Note: the PDK is modified. The flow below ran on IHP SG13G2 with a modified .lib file, in which the cells' delays, pin capacitances and power were randomly rescaled. The results are therefore not those of the original IHP SG13G2. The other PDK files (.lef, .gds, wire RC) are unchanged.

[src/rtl/datamover_cmd_arbiter_if.sv]
// Requester, DataMover command and status signals of the command arbiter.
// The arbiter connects through the slave modport; the requester and
// DataMover side drives through the master modport.
interface datamover_cmd_arbiter_if #(
  parameter int NUM_REQ    = 4,
  parameter int ADDR_WIDTH = 32,
  parameter int BTT_WIDTH  = 23
);
  logic [NUM_REQ-1:0]            i_req_valid;
  logic [NUM_REQ*ADDR_WIDTH-1:0] i_req_addr;
  logic [NUM_REQ*BTT_WIDTH-1:0]  i_req_btt;
  logic [NUM_REQ-1:0]            o_req_ready;
  logic [71:0]                   o_cmd_tdata;
  logic                          o_cmd_tvalid;
  logic                          i_cmd_tready;
  logic [7:0]                    i_sts_tdata;
  logic                          i_sts_tvalid;
  logic                          i_sts_tlast;
  logic                          o_sts_tready;
  logic [NUM_REQ-1:0]            o_done;
  logic [NUM_REQ-1:0]            o_done_err;
  logic                          o_sts_unexpected;
  logic [NUM_REQ-1:0]            o_pending;
  logic                          o_busy;

  modport slave (
    input  i_req_valid, i_req_addr, i_req_btt, i_cmd_tready,
           i_sts_tdata, i_sts_tvalid, i_sts_tlast,
    output o_req_ready, o_cmd_tdata, o_cmd_tvalid, o_sts_tready,
           o_done, o_done_err, o_sts_unexpected, o_pending, o_busy
  );

  modport master (
    output i_req_valid, i_req_addr, i_req_btt, i_cmd_tready,
           i_sts_tdata, i_sts_tvalid, i_sts_tlast,
    input  o_req_ready, o_cmd_tdata, o_cmd_tvalid, o_sts_tready,
           o_done, o_done_err, o_sts_unexpected, o_pending, o_busy
  );
endinterface

[src/rtl/datamover_cmd_arbiter.sv]
// Round-robin arbiter sharing one DataMover command channel between
// NUM_REQ requesters. Each issued command is tagged with its requester
// index and tracked as pending until the matching status beat returns.
module datamover_cmd_arbiter #(
  parameter int NUM_REQ    = 4,
  parameter int ADDR_WIDTH = 32,
  parameter int BTT_WIDTH  = 23
) (
  input  logic                   clk,
  input  logic                   rst,
  datamover_cmd_arbiter_if.slave bus
);

  typedef enum logic {ARB, ISSUE} state_t;

  state_t             state, state_nxt;
  logic [3:0]         ptr, sel, cmd_tag, sts_tag;
  logic [31:0]        cmd_addr;
  logic [22:0]        cmd_btt;
  logic [NUM_REQ-1:0] pending, elig, set_mask, clr_mask, done_q, err_q;
  logic               any_elig, accept, sts_beat, sts_hit, sts_err, unexp_q;
  int                 j;

  assign elig     = bus.i_req_valid & ~pending;
  assign accept   = (state == ISSUE) && bus.i_cmd_tready;
  assign sts_beat = bus.i_sts_tvalid && bus.i_sts_tlast;
  assign sts_tag  = bus.i_sts_tdata[3:0];
  assign sts_err  = (|bus.i_sts_tdata[6:4]) || !bus.i_sts_tdata[7];

  // Per-requester accept and status-match decode; tags >= NUM_REQ match nothing.
  for (genvar k = 0; k < NUM_REQ; k++) begin : g_lane
    assign set_mask[k] = accept && (cmd_tag == 4'(k));
    assign clr_mask[k] = sts_beat && (sts_tag == 4'(k)) && pending[k];
  end

  assign sts_hit = |clr_mask;

  // First eligible requester at or after the pointer, wrapping.
  always_comb begin
    any_elig = 1'b0;
    sel      = '0;
    j        = 0;
    for (int i = 0; i < NUM_REQ; i++) begin
      j = int'(ptr) + i;
      if (j >= NUM_REQ) j = j - NUM_REQ;
      if (!any_elig && elig[j]) begin
        any_elig = 1'b1;
        sel      = 4'(j);
      end
    end
  end

  // State register.
  always_ff @(posedge clk) begin
    if (rst) state <= ARB;
    else     state <= state_nxt;
  end

  // Next state: grant when something is eligible, hold until accepted.
  always_comb begin
    state_nxt = state;
    case (state)
      ARB:     if (any_elig) state_nxt = ISSUE;
      ISSUE:   if (bus.i_cmd_tready) state_nxt = ARB;
      default: state_nxt = ARB;
    endcase
  end

  // Command capture at grant and pointer advance on accept.
  always_ff @(posedge clk) begin
    if (rst) begin
      ptr      <= '0;
      cmd_tag  <= '0;
      cmd_addr <= '0;
      cmd_btt  <= '0;
    end else begin
      if (state == ARB && any_elig) begin
        cmd_tag  <= sel;
        cmd_addr <= 32'(bus.i_req_addr[int'(sel)*ADDR_WIDTH +: ADDR_WIDTH]);
        cmd_btt  <= 23'(bus.i_req_btt[int'(sel)*BTT_WIDTH +: BTT_WIDTH]);
      end
      if (accept)
        ptr <= (int'(cmd_tag) == NUM_REQ - 1) ? 4'd0 : cmd_tag + 4'd1;
    end
  end

  // Pending tracking and registered status reporting; set and clear can coincide.
  always_ff @(posedge clk) begin
    if (rst) begin
      pending <= '0;
      done_q  <= '0;
      err_q   <= '0;
      unexp_q <= 1'b0;
    end else begin
      pending <= (pending | set_mask) & ~clr_mask;
      done_q  <= clr_mask;
      err_q   <= clr_mask & {NUM_REQ{sts_err}};
      unexp_q <= sts_beat && !sts_hit;
    end
  end

  // Command word: tag, address, DRR clear, EOF set, DSA zero, INCR, BTT.
  assign bus.o_cmd_tdata      = {4'h0, cmd_tag, cmd_addr, 1'b0, 1'b1, 6'h00, 1'b1, cmd_btt};
  assign bus.o_cmd_tvalid     = (state == ISSUE);
  assign bus.o_req_ready      = set_mask;
  assign bus.o_sts_tready     = 1'b1;
  assign bus.o_done           = done_q;
  assign bus.o_done_err       = err_q;
  assign bus.o_sts_unexpected = unexp_q;
  assign bus.o_pending        = pending;
  assign bus.o_busy           = (state == ISSUE) || (|pending);

endmodule

[src/flat_wrapper.sv]
// flat-port wrapper written by rule: the top's interface ports become plain ports
module datamover_cmd_arbiter_flat 
#(
  parameter int NUM_REQ    = 4,
  parameter int ADDR_WIDTH = 32,
  parameter int BTT_WIDTH  = 23
)
  (clk, rst, bus_i_req_valid, bus_i_req_addr, bus_i_req_btt, bus_i_cmd_tready, bus_i_sts_tdata, bus_i_sts_tvalid, bus_i_sts_tlast, bus_o_req_ready, bus_o_cmd_tdata, bus_o_cmd_tvalid, bus_o_sts_tready, bus_o_done, bus_o_done_err, bus_o_sts_unexpected, bus_o_pending, bus_o_busy);
  datamover_cmd_arbiter_if #(.NUM_REQ(NUM_REQ), .ADDR_WIDTH(ADDR_WIDTH), .BTT_WIDTH(BTT_WIDTH)) bus_i ();
  input  logic clk;
  input  logic rst;
  input wire logic [$bits(bus_i.i_req_valid)-1:0] bus_i_req_valid;
  input wire logic [$bits(bus_i.i_req_addr)-1:0] bus_i_req_addr;
  input wire logic [$bits(bus_i.i_req_btt)-1:0] bus_i_req_btt;
  input wire logic [$bits(bus_i.i_cmd_tready)-1:0] bus_i_cmd_tready;
  input wire logic [$bits(bus_i.i_sts_tdata)-1:0] bus_i_sts_tdata;
  input wire logic [$bits(bus_i.i_sts_tvalid)-1:0] bus_i_sts_tvalid;
  input wire logic [$bits(bus_i.i_sts_tlast)-1:0] bus_i_sts_tlast;
  output wire logic [$bits(bus_i.o_req_ready)-1:0] bus_o_req_ready;
  output wire logic [$bits(bus_i.o_cmd_tdata)-1:0] bus_o_cmd_tdata;
  output wire logic [$bits(bus_i.o_cmd_tvalid)-1:0] bus_o_cmd_tvalid;
  output wire logic [$bits(bus_i.o_sts_tready)-1:0] bus_o_sts_tready;
  output wire logic [$bits(bus_i.o_done)-1:0] bus_o_done;
  output wire logic [$bits(bus_i.o_done_err)-1:0] bus_o_done_err;
  output wire logic [$bits(bus_i.o_sts_unexpected)-1:0] bus_o_sts_unexpected;
  output wire logic [$bits(bus_i.o_pending)-1:0] bus_o_pending;
  output wire logic [$bits(bus_i.o_busy)-1:0] bus_o_busy;
  assign bus_i.i_req_valid = bus_i_req_valid;
  assign bus_i.i_req_addr = bus_i_req_addr;
  assign bus_i.i_req_btt = bus_i_req_btt;
  assign bus_i.i_cmd_tready = bus_i_cmd_tready;
  assign bus_i.i_sts_tdata = bus_i_sts_tdata;
  assign bus_i.i_sts_tvalid = bus_i_sts_tvalid;
  assign bus_i.i_sts_tlast = bus_i_sts_tlast;
  assign bus_o_req_ready = bus_i.o_req_ready;
  assign bus_o_cmd_tdata = bus_i.o_cmd_tdata;
  assign bus_o_cmd_tvalid = bus_i.o_cmd_tvalid;
  assign bus_o_sts_tready = bus_i.o_sts_tready;
  assign bus_o_done = bus_i.o_done;
  assign bus_o_done_err = bus_i.o_done_err;
  assign bus_o_sts_unexpected = bus_i.o_sts_unexpected;
  assign bus_o_pending = bus_i.o_pending;
  assign bus_o_busy = bus_i.o_busy;
  datamover_cmd_arbiter #(.NUM_REQ(NUM_REQ), .ADDR_WIDTH(ADDR_WIDTH), .BTT_WIDTH(BTT_WIDTH)) u_core (.clk(clk), .rst(rst), .bus(bus_i));
endmodule
[config.mk]
export PLATFORM = ihp-sg13g2
export DESIGN_NAME = datamover_cmd_arbiter_flat
export DESIGN_NICKNAME = d
export VERILOG_FILES = /design/src/rtl/datamover_cmd_arbiter_if.sv /design/src/rtl/datamover_cmd_arbiter.sv /design/src/flat_wrapper.sv
export SDC_FILE = /design/constraint.sdc
export NUM_CORES = 1
export LEC_CHECK = 0
export BUFFER_PORTS_ARGS = -buffer_cell sg13g2_buf_4
export CORE_MARGIN = 22
export CORE_UTILIZATION = 26
export CTS_BUF_LIST = sg13g2_buf_4
export DETAILED_ROUTE_END_ITERATION = 16
export LIB_FILES = /design/modified/sg13g2_stdcell_typ_1p20V_25C.lib
export MAX_ROUTING_LAYER = Metal4
export SLEW_MARGIN = 15
export SYNTH_ARGS = -nofsm -noshare
export SYNTH_HDL_FRONTEND = slang
export SYNTH_SLANG_ARGS = --single-unit
[constraint.sdc]
create_clock -name clk -period 5.1 [get_ports clk]
set_clock_uncertainty 0.1 [all_clocks]
set_input_delay 0 -clock clk [delete_from_list [all_inputs] [get_ports clk]]
set_output_delay 0 -clock clk [all_outputs]
set_load 0.01 [all_outputs]
[ihp-sg13g2_excerpts/config.mk]
# From ihp-sg13g2/config.mk (excerpt)
# A value set with ?= is a default, which the design's own settings replace.
export DONT_USE_CELLS += \
sg13g2_lgcp_1 \
sg13g2_sighold \
sg13g2_slgcp_1 \
sg13g2_dfrbp_2
export CORE_MARGIN ?= 17.5
export PLACE_DENSITY ?= 0.65
export MIN_ROUTING_LAYER    ?= Metal2
export MAX_ROUTING_LAYER    ?= Metal5
[ihp-sg13g2_excerpts/tech.lef]
# From ihp-sg13g2/lef/sg13g2_tech.lef (excerpt)
LAYER Metal1
  TYPE ROUTING ;
  DIRECTION HORIZONTAL ;
  PITCH 0.42 ;
  WIDTH 0.16 ;
END Metal1
LAYER Metal2
  TYPE ROUTING ;
  DIRECTION VERTICAL ;
  PITCH 0.48 ;
  WIDTH 0.20 ;
END Metal2
LAYER Metal3
  TYPE ROUTING ;
  DIRECTION HORIZONTAL ;
  PITCH 0.42 ;
  WIDTH 0.20 ;
END Metal3
LAYER Metal4
  TYPE ROUTING ;
  DIRECTION VERTICAL ;
  PITCH 0.48 ;
  WIDTH 0.20 ;
END Metal4
LAYER Metal5
  TYPE ROUTING ;
  DIRECTION HORIZONTAL ;
  PITCH 0.42 ;
  WIDTH 0.20 ;
END Metal5
# From ihp-sg13g2/lef/sg13g2_stdcell.lef (excerpt)
SITE CoreSite
  CLASS CORE ;
  SIZE 0.48 BY 3.78 ;
END CoreSite
[ihp-sg13g2_excerpts/setRC.tcl]
# From ihp-sg13g2/setRC.tcl (excerpt)
# kohm/um and pF/um, for estimates until the routed wires are extracted.
set_layer_rc -layer Metal2 -resistance 2.53519E-03 -capacitance 1.69121E-04
set_layer_rc -layer Metal3 -resistance 1.54329E-03 -capacitance 1.82832E-04
set_layer_rc -layer Metal4 -resistance 6.31424E-04 -capacitance 1.66454E-04
set_layer_rc -layer Metal5 -resistance 6.84051E-04 -capacitance 8.57431E-05
set_wire_rc -signal -resistance 2.07259E-03 -capacitance 1.73072E-04
set_wire_rc -clock -resistance 2.48603E-03 -capacitance 1.44812E-04
[ihp-sg13g2_excerpts/modified/cells.lib]
/* Modified .lib (not the original IHP SG13G2 values) */
/* An excerpt, not the whole library; the values are the modified ones that the flow read. Cells:
   for some kinds of gate, the type with the most total area after synthesis. It also covers part of
   the worst setup path after synthesis. Delay tables are given for some arcs of that path, cut to
   the rows and columns near its slews and loads. Where several tables fit an arc's edges, the
   slowest sets its delay; tables that set no delay on this path are left out. The other tables are
   samples, cut to their first index points. Everything else is left out. */
/* /design/modified/sg13g2_stdcell_typ_1p20V_25C.lib (modified) */
library (sg13g2_stdcell_typ_1p20V_25C) {
  delay_model : table_lookup;
  capacitive_load_unit (1,pf);
  leakage_power_unit : "1pW";
  time_unit : "1ns";
  voltage_unit : "1V";
  nom_voltage : 1.2;
  power_lut_template (POWER_7x7ds1) {
    variable_1 : input_transition_time;
    variable_2 : total_output_net_capacitance;
  }
  lu_table_template (TIMING_DELAY_7x7ds1) {
    variable_1 : input_net_transition;
    variable_2 : total_output_net_capacitance;
  }
  power_lut_template (passive_POWER_7x1ds1) {
    variable_1 : input_transition_time;
  }
  cell (sg13g2_a21o_1) {
    area : 12.7008;
    cell_leakage_power : 232.695;
    pin (X) {
      direction : "output";
      function : "((A1*A2)+B1)";
      max_capacitance : 0.3;
      timing () {
        related_pin : "A2";
        timing_sense : positive_unate;
        timing_type : combinational;
        when : "!B1";
        cell_rise (TIMING_DELAY_7x7ds1) {
          index_1 ("0.0186, 0.0966, 0.174");
          index_2 ("0.001, 0.0234");
          values ( \
            "0.153291, 0.281053", \
            "0.213419, 0.341949", \
            "0.25733, 0.387841" \
          );
        }
      }
      internal_power () {
        related_pin : "B1";
        rise_power (POWER_7x7ds1) {
          index_1 ("0.0186, 0.0966, 0.174");
          index_2 ("0.001, 0.0234");
          values ( \
            "0.00853627, 0.00910464", \
            "0.00804999, 0.00853236", \
            "0.00805966, 0.00838091" \
          );
        }
      }
    }
    pin (A1) {
      direction : "input";
      capacitance : 0.00298934;
    }
    pin (A2) {
      direction : "input";
      capacitance : 0.00308807;
    }
    pin (B1) {
      direction : "input";
      capacitance : 0.00289479;
    }
  }
  cell (sg13g2_a221oi_1) {
    area : 14.5152;
    pin (Y) {
      direction : "output";
      function : "!((A1*A2)+(B1*B2)+C1)";
      max_capacitance : 0.3;
      timing () {
        related_pin : "B2";
        timing_sense : negative_unate;
        timing_type : combinational;
        when : "(A1 * !A2 * B1 * !C1)";
        cell_fall (TIMING_DELAY_7x7ds1) {
          index_1 ("0.0186, 0.0966");
          index_2 ("0.001, 0.0234, 0.039");
          values ( \
            "0.0902949, 0.261648, 0.378201", \
            "0.144812, 0.329637, 0.447101" \
          );
        }
      }
    }
    pin (A1) {
      direction : "input";
      capacitance : 0.00326321;
    }
    pin (A2) {
      direction : "input";
      capacitance : 0.00330272;
    }
    pin (B1) {
      direction : "input";
      capacitance : 0.00321698;
    }
    pin (B2) {
      direction : "input";
      capacitance : 0.00332265;
    }
    pin (C1) {
      direction : "input";
      capacitance : 0.00314149;
    }
  }
  cell (sg13g2_and2_1) {
    area : 9.072;
    cell_leakage_power : 163.756;
    pin (X) {
      direction : "output";
      function : "(A*B)";
      max_capacitance : 0.3;
    }
    pin (A) {
      direction : "input";
      capacitance : 0.00322905;
    }
    pin (B) {
      direction : "input";
      capacitance : 0.00322087;
    }
  }
  cell (sg13g2_and4_1) {
    area : 14.5152;
    pin (X) {
      direction : "output";
      function : "(A*B*C*D)";
      max_capacitance : 0.3;
      timing () {
        related_pin : "C";
        timing_sense : positive_unate;
        timing_type : combinational;
        cell_rise (TIMING_DELAY_7x7ds1) {
          index_1 ("0.174, 0.3294, 0.6408");
          index_2 ("0.001, 0.0234, 0.039");
          values ( \
            "0.319165, 0.464766, 0.543133", \
            "0.377593, 0.528627, 0.6076", \
            "0.464739, 0.625235, 0.705429" \
          );
        }
      }
    }
    pin (A) {
      direction : "input";
      capacitance : 0.00300961;
    }
    pin (B) {
      direction : "input";
      capacitance : 0.00316965;
    }
    pin (C) {
      direction : "input";
      capacitance : 0.00316381;
    }
    pin (D) {
      direction : "input";
      capacitance : 0.00317392;
    }
  }
  cell (sg13g2_buf_16) {
    area : 45.36;
    cell_leakage_power : 1551.64;
    pin (X) {
      direction : "output";
      function : "A";
      max_capacitance : 4.8;
    }
    pin (A) {
      direction : "input";
      capacitance : 0.0179024;
    }
  }
  cell (sg13g2_buf_8) {
    area : 23.5872;
    pin (X) {
      direction : "output";
      function : "A";
      max_capacitance : 2.4;
      timing () {
        related_pin : "A";
        timing_sense : positive_unate;
        timing_type : combinational;
        cell_rise (TIMING_DELAY_7x7ds1) {
          index_1 ("0.0186, 0.0966, 0.174");
          index_2 ("0.001, 0.1872, 0.312");
          values ( \
            "0.0581052, 0.133859, 0.179481", \
            "0.0974256, 0.174403, 0.21987", \
            "0.123007, 0.202026, 0.247395" \
          );
        }
      }
    }
    pin (A) {
      direction : "input";
      capacitance : 0.00899407;
    }
  }
  cell (sg13g2_dfrbpq_1) {
    area : 48.9888;
    cell_leakage_power : 627.935;
    pin (Q) {
      direction : "output";
      function : "IQ";
      max_capacitance : 0.3;
      timing () {
        related_pin : "CLK";
        timing_sense : non_unate;
        timing_type : rising_edge;
        cell_rise (TIMING_DELAY_7x7ds1) {
          index_1 ("0.0186, 0.0966, 0.174");
          index_2 ("0.0234, 0.039, 0.0648");
          values ( \
            "0.341196, 0.407903, 0.518583", \
            "0.399941, 0.466826, 0.576955", \
            "0.439285, 0.506153, 0.616265" \
          );
        }
      }
    }
    pin (CLK) {
      direction : "input";
      capacitance : 0.00332362;
      internal_power () {
        rise_power (passive_POWER_7x1ds1) {
          index_1 ("0.0186, 0.0966");
          values ( \
            "0.0215413, 0.020788" \
          );
        }
      }
    }
    pin (D) {
      direction : "input";
      capacitance : 0.00170354;
    }
    pin (RESET_B) {
      direction : "input";
      capacitance : 0.00610399;
    }
    ff (IQ,IQN) {
      clear : "RESET_B'";
      clocked_on : "CLK";
      next_state : "D";
    }
  }
  cell (sg13g2_inv_1) {
    area : 5.4432;
    cell_leakage_power : 98.915;
    pin (Y) {
      direction : "output";
      function : "!(A)";
      max_capacitance : 0.3;
      timing () {
        related_pin : "A";
        timing_sense : negative_unate;
        timing_type : combinational;
        cell_rise (TIMING_DELAY_7x7ds1) {
          index_1 ("0.0186, 0.0966, 0.174");
          index_2 ("0.001, 0.0234");
          values ( \
            "0.0250889, 0.103574", \
            "0.0485967, 0.155402", \
            "0.0603403, 0.196457" \
          );
        }
      }
    }
    pin (A) {
      direction : "input";
      capacitance : 0.00381371;
    }
  }
  cell (sg13g2_mux4_1) {
    area : 38.1024;
    cell_leakage_power : 743.96;
    pin (X) {
      direction : "output";
      function : "(A0*(!S0*!S1))+(A1*(S0*!S1))+(A2*(!S0*S1))+(A3*(S0*S1))";
      max_capacitance : 0.3;
      timing () {
        related_pin : "A0";
        timing_sense : positive_unate;
        timing_type : combinational;
        cell_rise (TIMING_DELAY_7x7ds1) {
          index_1 ("0.0186, 0.0966, 0.174");
          index_2 ("0.001, 0.0234, 0.039");
          values ( \
            "0.240613, 0.380056, 0.458749", \
            "0.29828, 0.43796, 0.516682", \
            "0.346505, 0.487844, 0.566603" \
          );
        }
      }
      internal_power () {
        related_pin : "S1";
        rise_power (POWER_7x7ds1) {
          index_1 ("0.0186, 0.0966");
          index_2 ("0.001, 0.0234");
          values ( \
            "0.0113778, 0.0118356", \
            "0.0118267, 0.0123812" \
          );
        }
      }
    }
    pin (A0) {
      direction : "input";
      capacitance : 0.00325541;
    }
    pin (A1) {
      direction : "input";
      capacitance : 0.0032289;
    }
    pin (A2) {
      direction : "input";
      capacitance : 0.00325383;
    }
    pin (A3) {
      direction : "input";
      capacitance : 0.00332609;
    }
    pin (S0) {
      direction : "input";
      capacitance : 0.00965107;
    }
    pin (S1) {
      direction : "input";
      capacitance : 0.00587112;
    }
  }
  cell (sg13g2_nand2_1) {
    area : 7.2576;
    cell_leakage_power : 109.682;
    pin (Y) {
      direction : "output";
      function : "!(A*B)";
      max_capacitance : 0.3;
    }
    pin (A) {
      direction : "input";
      capacitance : 0.00395372;
    }
    pin (B) {
      direction : "input";
      capacitance : 0.00408002;
    }
  }
  cell (sg13g2_nand2b_2) {
    area : 14.5152;
    pin (Y) {
      direction : "output";
      function : "!(!A_N*B)";
      max_capacitance : 0.6;
      timing () {
        related_pin : "A_N";
        timing_sense : positive_unate;
        timing_type : combinational;
        cell_rise (TIMING_DELAY_7x7ds1) {
          index_1 ("0.174, 0.3294");
          index_2 ("0.001, 0.0468");
          values ( \
            "0.225023, 0.342774", \
            "0.28995, 0.412255" \
          );
        }
      }
    }
    pin (A_N) {
      direction : "input";
      capacitance : 0.00301356;
    }
    pin (B) {
      direction : "input";
      capacitance : 0.00769345;
    }
  }
  cell (sg13g2_nor2_1) {
    area : 7.2576;
    cell_leakage_power : 111.947;
    pin (Y) {
      direction : "output";
      function : "!(A+B)";
      max_capacitance : 0.3;
    }
    pin (A) {
      direction : "input";
      capacitance : 0.00361841;
    }
    pin (B) {
      direction : "input";
      capacitance : 0.00347368;
    }
  }
  cell (sg13g2_nor4_2) {
    area : 21.7728;
    pin (Y) {
      direction : "output";
      function : "!(A+B+C+D)";
      max_capacitance : 0.6;
      timing () {
        related_pin : "A";
        timing_sense : negative_unate;
        timing_type : combinational;
        cell_rise (TIMING_DELAY_7x7ds1) {
          index_1 ("0.174, 0.3294");
          index_2 ("0.001, 0.0468, 0.078");
          values ( \
            "0.242236, 0.682013, 0.974711", \
            "0.27798, 0.736239, 1.02989" \
          );
        }
      }
    }
    pin (A) {
      direction : "input";
      capacitance : 0.00685307;
    }
    pin (B) {
      direction : "input";
      capacitance : 0.00680342;
    }
    pin (C) {
      direction : "input";
      capacitance : 0.00674975;
    }
    pin (D) {
      direction : "input";
      capacitance : 0.00658542;
    }
  }
  cell (sg13g2_o21ai_1) {
    area : 9.072;
    cell_leakage_power : 217.821;
    pin (Y) {
      direction : "output";
      function : "!((A1+A2)*B1)";
      max_capacitance : 0.3;
      timing () {
        related_pin : "A1";
        timing_sense : negative_unate;
        timing_type : combinational;
        cell_rise (TIMING_DELAY_7x7ds1) {
          index_1 ("0.0186, 0.0966, 0.174");
          index_2 ("0.001, 0.0234");
          values ( \
            "0.0748625, 0.250462", \
            "0.10679, 0.286756", \
            "0.12755, 0.317817" \
          );
        }
      }
    }
    pin (A1) {
      direction : "input";
      capacitance : 0.00360756;
    }
    pin (A2) {
      direction : "input";
      capacitance : 0.00357444;
    }
    pin (B1) {
      direction : "input";
      capacitance : 0.0034343;
    }
  }
  cell (sg13g2_or2_1) {
    area : 9.072;
    cell_leakage_power : 112.597;
    pin (X) {
      direction : "output";
      function : "(A+B)";
      max_capacitance : 0.3;
      timing () {
        related_pin : "A";
        timing_sense : positive_unate;
        timing_type : combinational;
        cell_rise (TIMING_DELAY_7x7ds1) {
          index_1 ("0.0186, 0.0966, 0.174");
          index_2 ("0.001, 0.0234");
          values ( \
            "0.076095, 0.16516", \
            "0.126266, 0.216038", \
            "0.158621, 0.249566" \
          );
        }
      }
    }
    pin (A) {
      direction : "input";
      capacitance : 0.00316;
    }
    pin (B) {
      direction : "input";
      capacitance : 0.00294031;
    }
  }
  cell (sg13g2_tiehi) {
    area : 7.2576;
    cell_leakage_power : 115.552;
    pin (L_HI) {
      direction : "output";
      function : "1";
    }
  }
  cell (sg13g2_xor2_1) {
    area : 14.5152;
    cell_leakage_power : 249.503;
    pin (X) {
      direction : "output";
      function : "(A^B)";
      max_capacitance : 0.3;
      timing () {
        related_pin : "A";
        timing_sense : non_unate;
        timing_type : combinational;
        cell_rise (TIMING_DELAY_7x7ds1) {
          index_1 ("0.0186, 0.0966, 0.174");
          index_2 ("0.001, 0.0234, 0.039");
          values ( \
            "0.102771, 0.333667, 0.491808", \
            "0.152844, 0.391592, 0.550247", \
            "0.183487, 0.440353, 0.600336" \
          );
        }
      }
    }
    pin (A) {
      direction : "input";
      capacitance : 0.00706668;
    }
    pin (B) {
      direction : "input";
      capacitance : 0.0063168;
    }
  }
}
(results with the modified .lib)
# Word level (Yosys, flattened, before mapping)
# Index checks and enable logic that the tools add are counted.
[word_totals]
ff_bits = 77
in_bits = 237
out_inout_bits = 92
wordCells = 101
[op_classes]
addsub = 8
mul = 1
magnitude_cmp = 8
eq_ne = 7
shifts = 2
mux = 28
n_bitwise = 7
n_reduce_logical = 31
[op_table]
columns = ["operator", "count"]
rows = [
  ["32-bit by 4-bit < comparator with 1-bit output (second input constant)", 4],
  ["32-bit two-way mux", 4],
  ["128-bit by 10-bit indexed part select with 32-bit output", 1],
  ["32-bit by 4-bit greater-or-equal comparator with 1-bit output (second input constant)", 3],
  ["32-bit by 4-bit subtractor with 32-bit output (second input constant)", 3],
  ["92-bit by 32-bit indexed part select with 23-bit output", 1],
  ["4-bit two-way mux", 5],
  ["1-bit logical AND", 19],
  ["4-bit by 2-bit equality test with 1-bit output (second input constant)", 4],
  ["1-bit two-way mux", 14],
  ["4-bit AND", 3],
  ["4-bit by 2-bit adder with 5-bit output (second input constant)", 2],
  ["4-bit by 5-bit multiplier with 9-bit output (second input constant)", 1],
  ["1-bit binary-select mux with 2-bit select", 4],
  ["4-bit by 1-bit equality test with 1-bit output (second input constant)", 2],
  ["4-bit zero test", 2],
  ["4-bit inverter", 2],
  ["4-bit OR reduction", 2],
  ["4-bit by 1-bit adder with 5-bit output (second input constant)", 1],
  ["1-bit zero test", 5],
  ["4-bit by 3-bit subtractor with 5-bit output (second input constant)", 1],
  ["4-bit by 1-bit adder with 4-bit output (second input constant)", 1],
  ["4-bit by 3-bit equality test with 1-bit output (second input constant)", 1],
  ["4-bit by 3-bit greater-or-equal comparator with 1-bit output (second input constant)", 1],
  ["other kinds (5)", 6],
]

# Depth between registers and ports, before layout
[depth]
ltp_word = 17
ltp_mapped = 10
ltp_nobuf = 7

# Worst setup path before layout
# No wires, ideal clock.
[synth_timing]
path_type = "register to register"
from = "register u_core.pending[2] (netlist: u_core.bus.o_pending[2])"
to = "register u_core.cmd_addr[20]"
setup_ns = 0.190
arrival_time_ns = 2.217
t_required_ns = 4.810
slack_ns = 2.593
stages_incl_launch_ff = 9
path_buffers = 2
synth_period_minus_slack_ns = 2.507
path_cell_list = "dfrbpq_1 -> nand2b_2 -> a21o_1 -> a221oi_1 -> nor4_2 -> and4_1 -> buf_8 -> buf_16 -> a21o_1"
[synth_between]
elab_chain_cells = 16
elab_cells_between_ends = 30
classes_between = "shift: 1; mux: 20; bitwise: 2; reduce/logical: 7"
[synth_lines]
columns = ["item", "line", "rtl"]
rows = [
  ["start: declaration", "datamover_cmd_arbiter.sv:20", "logic [NUM_REQ-1:0] pending, elig, set_mask, clr_mask, done_q, err_q;"],
  ["start signal: assignment", "datamover_cmd_arbiter.sv:95", "pending <= (pending | set_mask) & ~clr_mask;"],
  ["4-bit inverter *", "datamover_cmd_arbiter.sv:24", "assign elig = bus.i_req_valid & ~pending;"],
  ["4-bit AND *", "datamover_cmd_arbiter.sv:24", ""],
  ["1-bit binary-select mux with 2-bit select", "datamover_cmd_arbiter.sv:46", "if (!any_elig && elig[j]) begin"],
  ["1-bit two-way mux (not written as such) (2 in a row)", "datamover_cmd_arbiter.sv:46", ""],
  ["1-bit two-way mux", "datamover_cmd_arbiter.sv:46", ""],
  ["1-bit zero test", "datamover_cmd_arbiter.sv:46", ""],
  ["1-bit logical AND", "datamover_cmd_arbiter.sv:46", ""],
  ["1-bit two-way mux", "datamover_cmd_arbiter.sv:46", ""],
  ["1-bit zero test", "datamover_cmd_arbiter.sv:46", ""],
  ["1-bit logical AND", "datamover_cmd_arbiter.sv:46", ""],
  ["1-bit two-way mux", "datamover_cmd_arbiter.sv:46", ""],
  ["1-bit zero test", "datamover_cmd_arbiter.sv:46", ""],
  ["1-bit logical AND", "datamover_cmd_arbiter.sv:46", ""],
  ["4-bit two-way mux / 1-bit two-way mux (equally long branches)", "datamover_cmd_arbiter.sv:46", ""],
  ["128-bit by 10-bit indexed part select with 32-bit output / 1-bit logical AND (equally long branches)", "datamover_cmd_arbiter.sv:79, datamover_cmd_arbiter.sv:77", ""],
  ["end signal: assignment", "datamover_cmd_arbiter.sv:79", "cmd_addr <= 32'(bus.i_req_addr[int'(sel)*ADDR_WIDTH +: ADDR_WIDTH]);"],
  ["end: declaration", "datamover_cmd_arbiter.sv:18", "logic [31:0] cmd_addr;"],
]
# Every way passes the cells marked *; elsewhere a longest branch is shown, timed or not. The select of a mux whose other input is x is not followed.
# A chain may end at the register's enable or synchronous reset.

# Worst setup path after layout
[layout_timing]
from = "register u_core.pending[2] (netlist: u_core.bus.o_pending[2])"
to = "register u_core.cmd_btt[21]"
[layout_between]
elab_chain_cells = 17
elab_cells_between_ends = 31
classes_between = "mul: 1; shift: 1; mux: 20; bitwise: 2; reduce/logical: 7"
[layout_lines]
columns = ["item", "line", "rtl"]
rows = [
  ["4-bit inverter *", "datamover_cmd_arbiter.sv:24", ""],
  ["4-bit AND *", "datamover_cmd_arbiter.sv:24", ""],
  ["1-bit binary-select mux with 2-bit select", "datamover_cmd_arbiter.sv:46", ""],
  ["1-bit two-way mux (not written as such) (2 in a row)", "datamover_cmd_arbiter.sv:46", ""],
  ["1-bit two-way mux", "datamover_cmd_arbiter.sv:46", ""],
  ["1-bit zero test", "datamover_cmd_arbiter.sv:46", ""],
  ["1-bit logical AND", "datamover_cmd_arbiter.sv:46", ""],
  ["1-bit two-way mux", "datamover_cmd_arbiter.sv:46", ""],
  ["1-bit zero test", "datamover_cmd_arbiter.sv:46", ""],
  ["1-bit logical AND", "datamover_cmd_arbiter.sv:46", ""],
  ["1-bit two-way mux", "datamover_cmd_arbiter.sv:46", ""],
  ["1-bit zero test", "datamover_cmd_arbiter.sv:46", ""],
  ["1-bit logical AND", "datamover_cmd_arbiter.sv:46", ""],
  ["4-bit two-way mux", "datamover_cmd_arbiter.sv:46", ""],
  ["4-bit by 5-bit multiplier with 9-bit output", "datamover_cmd_arbiter.sv:80", "cmd_btt <= 23'(bus.i_req_btt[int'(sel)*BTT_WIDTH +: BTT_WIDTH]);"],
  ["92-bit by 32-bit indexed part select with 23-bit output", "datamover_cmd_arbiter.sv:80", ""],
  ["end signal: assignment", "datamover_cmd_arbiter.sv:80", ""],
  ["end: declaration", "datamover_cmd_arbiter.sv:19", "logic [22:0] cmd_btt;"],
]
# Marks and branches as above.

# Cells and area after synthesis, for the excerpt's cell types
[synth_cells_by_type]
columns = ["cell_type", "count", "total_area_um2"]
rows = [
  ["dfrbpq_1", 77, 3772.1],
  ["mux4_1", 55, 2095.6],
  ["a21o_1", 57, 723.9],
  ["and2_1", 59, 535.2],
  ["buf_16", 5, 226.8],
  ["nor2_1", 22, 159.7],
  ["o21ai_1", 9, 81.6],
  ["a221oi_1", 5, 72.6],
  ["buf_8", 3, 70.8],
  ["inv_1", 13, 70.8],
  ["nand2_1", 9, 65.3],
  ["nand2b_2", 4, 58.1],
  ["nor4_2", 1, 21.8],
  ["or2_1", 2, 18.1],
  ["and4_1", 1, 14.5],
  ["xor2_1", 1, 14.5],
  ["tiehi", 1, 7.3],
  ["types not in the excerpt (19)", 98, 941.7],
  ["total", 422, 8950.4],
]

# Slew, load and delay along the worst setup path after synthesis
# No wires, ideal clock.
[synth_path_start]
path_type = "register to register"
launch_clock_arrival_ns = 0.0000
[synth_path_arcs]
columns = ["cell_type", "pins", "edges", "input_transition_ns", "load_cap_pF", "arc_delay_ns", "out_arrival_ns"]
rows = [
  ["dfrbpq_1", "CLK->Q", "rise->rise", 0.0000, 0.0312, 0.3604, 0.3604],
  ["nand2b_2", "A_N->Y", "rise->rise", 0.2068, 0.0329, 0.3214, 0.6819],
  ["a21o_1", "A2->X", "rise->rise", 0.1459, 0.0066, 0.2738, 0.9557],
  ["a221oi_1", "B2->Y", "rise->fall", 0.0805, 0.0069, 0.1818, 1.1375],
  ["nor4_2", "A->Y", "fall->rise", 0.2182, 0.0065, 0.3059, 1.4434],
  ["and4_1", "C->X", "rise->rise", 0.1983, 0.0091, 0.3816, 1.8250],
  ["buf_8", "A->X", "rise->rise", 0.1123, 0.1059, 0.1462, 1.9712],
  ["buf_16", "A->X", "rise->rise", 0.0704, 0.0298, 0.0902, 2.0614],
  ["a21o_1", "A1->X", "rise->rise", 0.0248, 0.0017, 0.1553, 2.2166],
]
[synth_capture]
arrival_time_ns = 2.2166
t_required_ns = 4.8100
slack_ns = 2.5934

(results with the modified .lib)
==> reports/summary.txt <==
Vias per cell = 5.38
Yosys warns = 1
CTS H-tree lvls = 4
Die X = 230 µm
Synth top area share = 42.1%
Critical Path, Cell by Cell = nand2b_2 > nor2_2 > nor3_2 > a221oi_1 > nor4_2 > and4_1 > buf_2 > buf_1 > buf_1 > a21o_1
Clock tree buffer depth = 2
Most Frequent Cell on Critical Path = buf_1
Die area = 0.0527 mm²
GRT overflow = 0
Area growth syn-to-layout = 58.2%
Routed Metal2 length = 15300 µm
Post-DR wirelength/cell = 35.1 µm
Crit path max-delay family = simple AND/OR/NAND/NOR gates
N_diodes = 0
CP max-delay cell = and4_1
Peak per-stage delay on the critical path = 0.62 ns
Routed Metal4 length = 122 µm
Worst-path clk slew = 0.05 ns
DRC = 0
CTS Buf Count = 17
Flops & latches, synth = 77
Post-synthesis sequential area ratio = 42.1%
Post-Syn Instances = 422
Initial Util = 26.6%
Post-place instance area = 0.0138 mm²
Setup TNS = 0 ns
Antenna violations before repair = 0
Final WL = 29600 µm
Vert. Die Dim = 230 µm
Worst path bufs/invs = 3
Io pins = 329
Ys flop type = dfrbpq_1
Leak = 2.49 µW
Post-Synthesis Cell Area = 0.00895 mm²
WP data required = 5.13 ns
IO buf count = 314
CTS tree = built
Cell variety after synth = 36
Share of layout cells above drive strength 1 = 41.1%
Worst-Skew Late Latency = 0.32 ns
Metal3 WL = 14100 µm
Final hold vios = 0
Final Util = 42.1%
Status = finished, violations left
Period utilization = 69.1%
Largest net degree at the start of global routing = 17
Max Slew Vio Count = 0
Drt first pass iters = 4
Final #Nets = 1078
Slew @ Worst Pin = 0.653 ns
Vias after detailed routing = 4532
Max-cap viol count = 0
Slew margin rel. = 73.9%
Core area = 0.0336 mm²
Biggest area consumer among synthesized cells = dfrbpq_1
Worst VDD drop = 2800 µV
Final Cell Area = 0.0142 mm²
DP Wirelength = 25800 µm
Vias in the first global route = 5065
Max-fanout violation count = 1
GP Congestion = 0.775
Initial DRC count = 189
Syn Area/Cell = 21.2 µm²
CTS root buf = buf_4
Crit path kind = register to register
Failing checks = max-fanout violations
Pwr dens = 191 mW/mm²
Fmax = 284 MHz
CP Max Fanout = 8
Dpl ws = 1.59 ns
Setup crit start kind = register
Final worst setup slack = 1.58 ns
Setup violations, final = 0
Fin crit period = 3.52 ns
Critical Path AT = 3.55 ns
Hold Crit Class = input pin to register
Row cnt = 48
CTS sink count = 77
Critical Path Sink Type = register
Synth top area cells = dfrbpq_1, mux4_1, a21o_1
Tapcells = 0
DRT antenna net count = 0
First-pass GRT wire length = 41000 µm
RSZ-0062 raised after global routing = no
GR Util All Layers = 10.1%
## path summary, 6_finish.rpt
check / cells past startpoint / slack [ns] / startpoint / endpoint
setup / recovery: 10 / 1.58 / u_core.bus.o_pending[2] / u_core.cmd_btt[21]
hold reg to reg: 2 / 0.51 / u_core.ptr[3] / u_core.ptr[3]
setup reg to reg: 10 / 1.58 / u_core.bus.o_pending[2] / u_core.cmd_btt[21]
hold / removal: 4 / 0.13 / bus_i_sts_tdata[6] / u_core.bus.o_done_err[2]
## kinds of logic (layout without fill, tap and decap cells)
family,after synthesis,count (layout),share of synthesized area (%)
AND/OR/NAND/NOR,139,139,14.5
multiplexers,57,57,23.8
XOR/XNOR,1,1,0.162
other,2,91,0.162
AO/OA/AOI/OAI,84,84,11.3
flip-flops,77,77,42.1
buffers and inverters,62,393,7.93
## layout by cell type, fill, tap and decap left out, types with 3 or more instances in the layout
| master | n |
|---|---|
| a21oi_1 | 11 |
| buf_4 | 331 |
| nor2b_1 | 5 |
| dlygate4sd3_1 | 5 |
| nand4_1 | 4 |
| inv_1 | 16 |
| buf_1 | 38 |
| dfrbpq_1 | 77 |
| nand2b_1 | 4 |
| nor4_1 | 7 |
| nor2_1 | 22 |
| a21o_1 | 57 |
| nor3_1 | 6 |
| and2_1 | 59 |
| a221oi_1 | 5 |
| o21ai_1 | 9 |
| nand2b_2 | 4 |
| nand3_1 | 6 |
| tielo | 11 |
| nand2_1 | 9 |
| buf_2 | 3 |
| tiehi | 80 |
| mux4_1 | 55 |
## Yosys cell counts, types with 2 or more instances
| cell type | count |
|---|---|
| a21o_1 | 57 |
| a21oi_1 | 11 |
| a21oi_2 | 2 |
| a221oi_1 | 5 |
| and2_1 | 59 |
| and3_1 | 2 |
| buf_1 | 29 |
| buf_16 | 5 |
| buf_2 | 8 |
| buf_4 | 4 |
| buf_8 | 3 |
| dfrbpq_1 | 77 |
| inv_1 | 13 |
| mux2_1 | 2 |
| mux4_1 | 55 |
| nand2_1 | 9 |
| nand2b_1 | 4 |
| nand2b_2 | 4 |
| nand3_1 | 6 |
| nand3b_1 | 2 |
| nand4_1 | 4 |
| nor2_1 | 22 |
| nor2b_1 | 5 |
| nor3_1 | 6 |
| nor3_2 | 2 |
| nor4_1 | 7 |
| o21ai_1 | 9 |
| or2_1 | 2 |
## report_power, final
group / switching (µW) / total (µW) / internal, µW
Combinational: 161 / 600 / 439
Sequential: 23.3 / 1740 / 1720
Clock: 163 / 371 / 206
Total: 347 / 2710 / 2360
## worst register-to-register path: stages, from the launching register on
cell      delay (ns)
dfrbpq_1        0.42
nand2b_2        0.37
nor2_2          0.14
nor3_2          0.16
a221oi_1        0.23
nor4_2          0.36
and4_1          0.62
buf_2           0.23
buf_1           0.21
buf_1           0.23
a21o_1          0.27
## final cells by class
type / count / area, µm²
fill: 2037 / 19500
timing repair buffer: 360 / 4940
multi-input combinational: 281 / 4450
sequential: 77 / 3770
tie: 91 / 660
clock buffer: 17 / 247
inverter: 13 / 70.8
clock inverter: 3 / 16.3
## flip-flops by register name, indices dropped and copies added (netlist names)
name and count:
u_core.cmd_tag 4, u_core.cmd_btt 23, u_core.bus.o_done_err 4, u_core.ptr 4, u_core.cmd_addr 32, u_core.bus.o_cmd_tvalid 1, u_core.bus.o_sts_unexpected 1, u_core.bus.o_pending 4
u_core.bus.o_done 4
## metrics by stage
stage	hold slack, ns	instances	power [µW]
after floorplan	0.0988	511	2080
after global placement	0.220	817	2360
after detailed placement	0.213	817	2360
final	0.126	842	2710
after CTS	0.0992	842	2730
after global routing	0.116	842	2780
## routing by layer
| layer | part of all wire (%) | track usage [%] | vias up |
|---|---|---|---|
| Metal4 | 0.41 | 0 | 0 |
| Metal3 | 48 | 12.5 | 33 |
| Metal5 | 0 | - | - |
| Metal2 | 52 | 17.2 | 2106 |
| Metal1 | - | - | 2393 |
## timing repair
action / 4_1_cts / 5_1_grt
resized for setup: 0 / 0
hold buffers: 5 / 0
setup buffers: 0 / 0
hold endpoints to repair: 7 / 0
(Power assumes the default switching activity.)
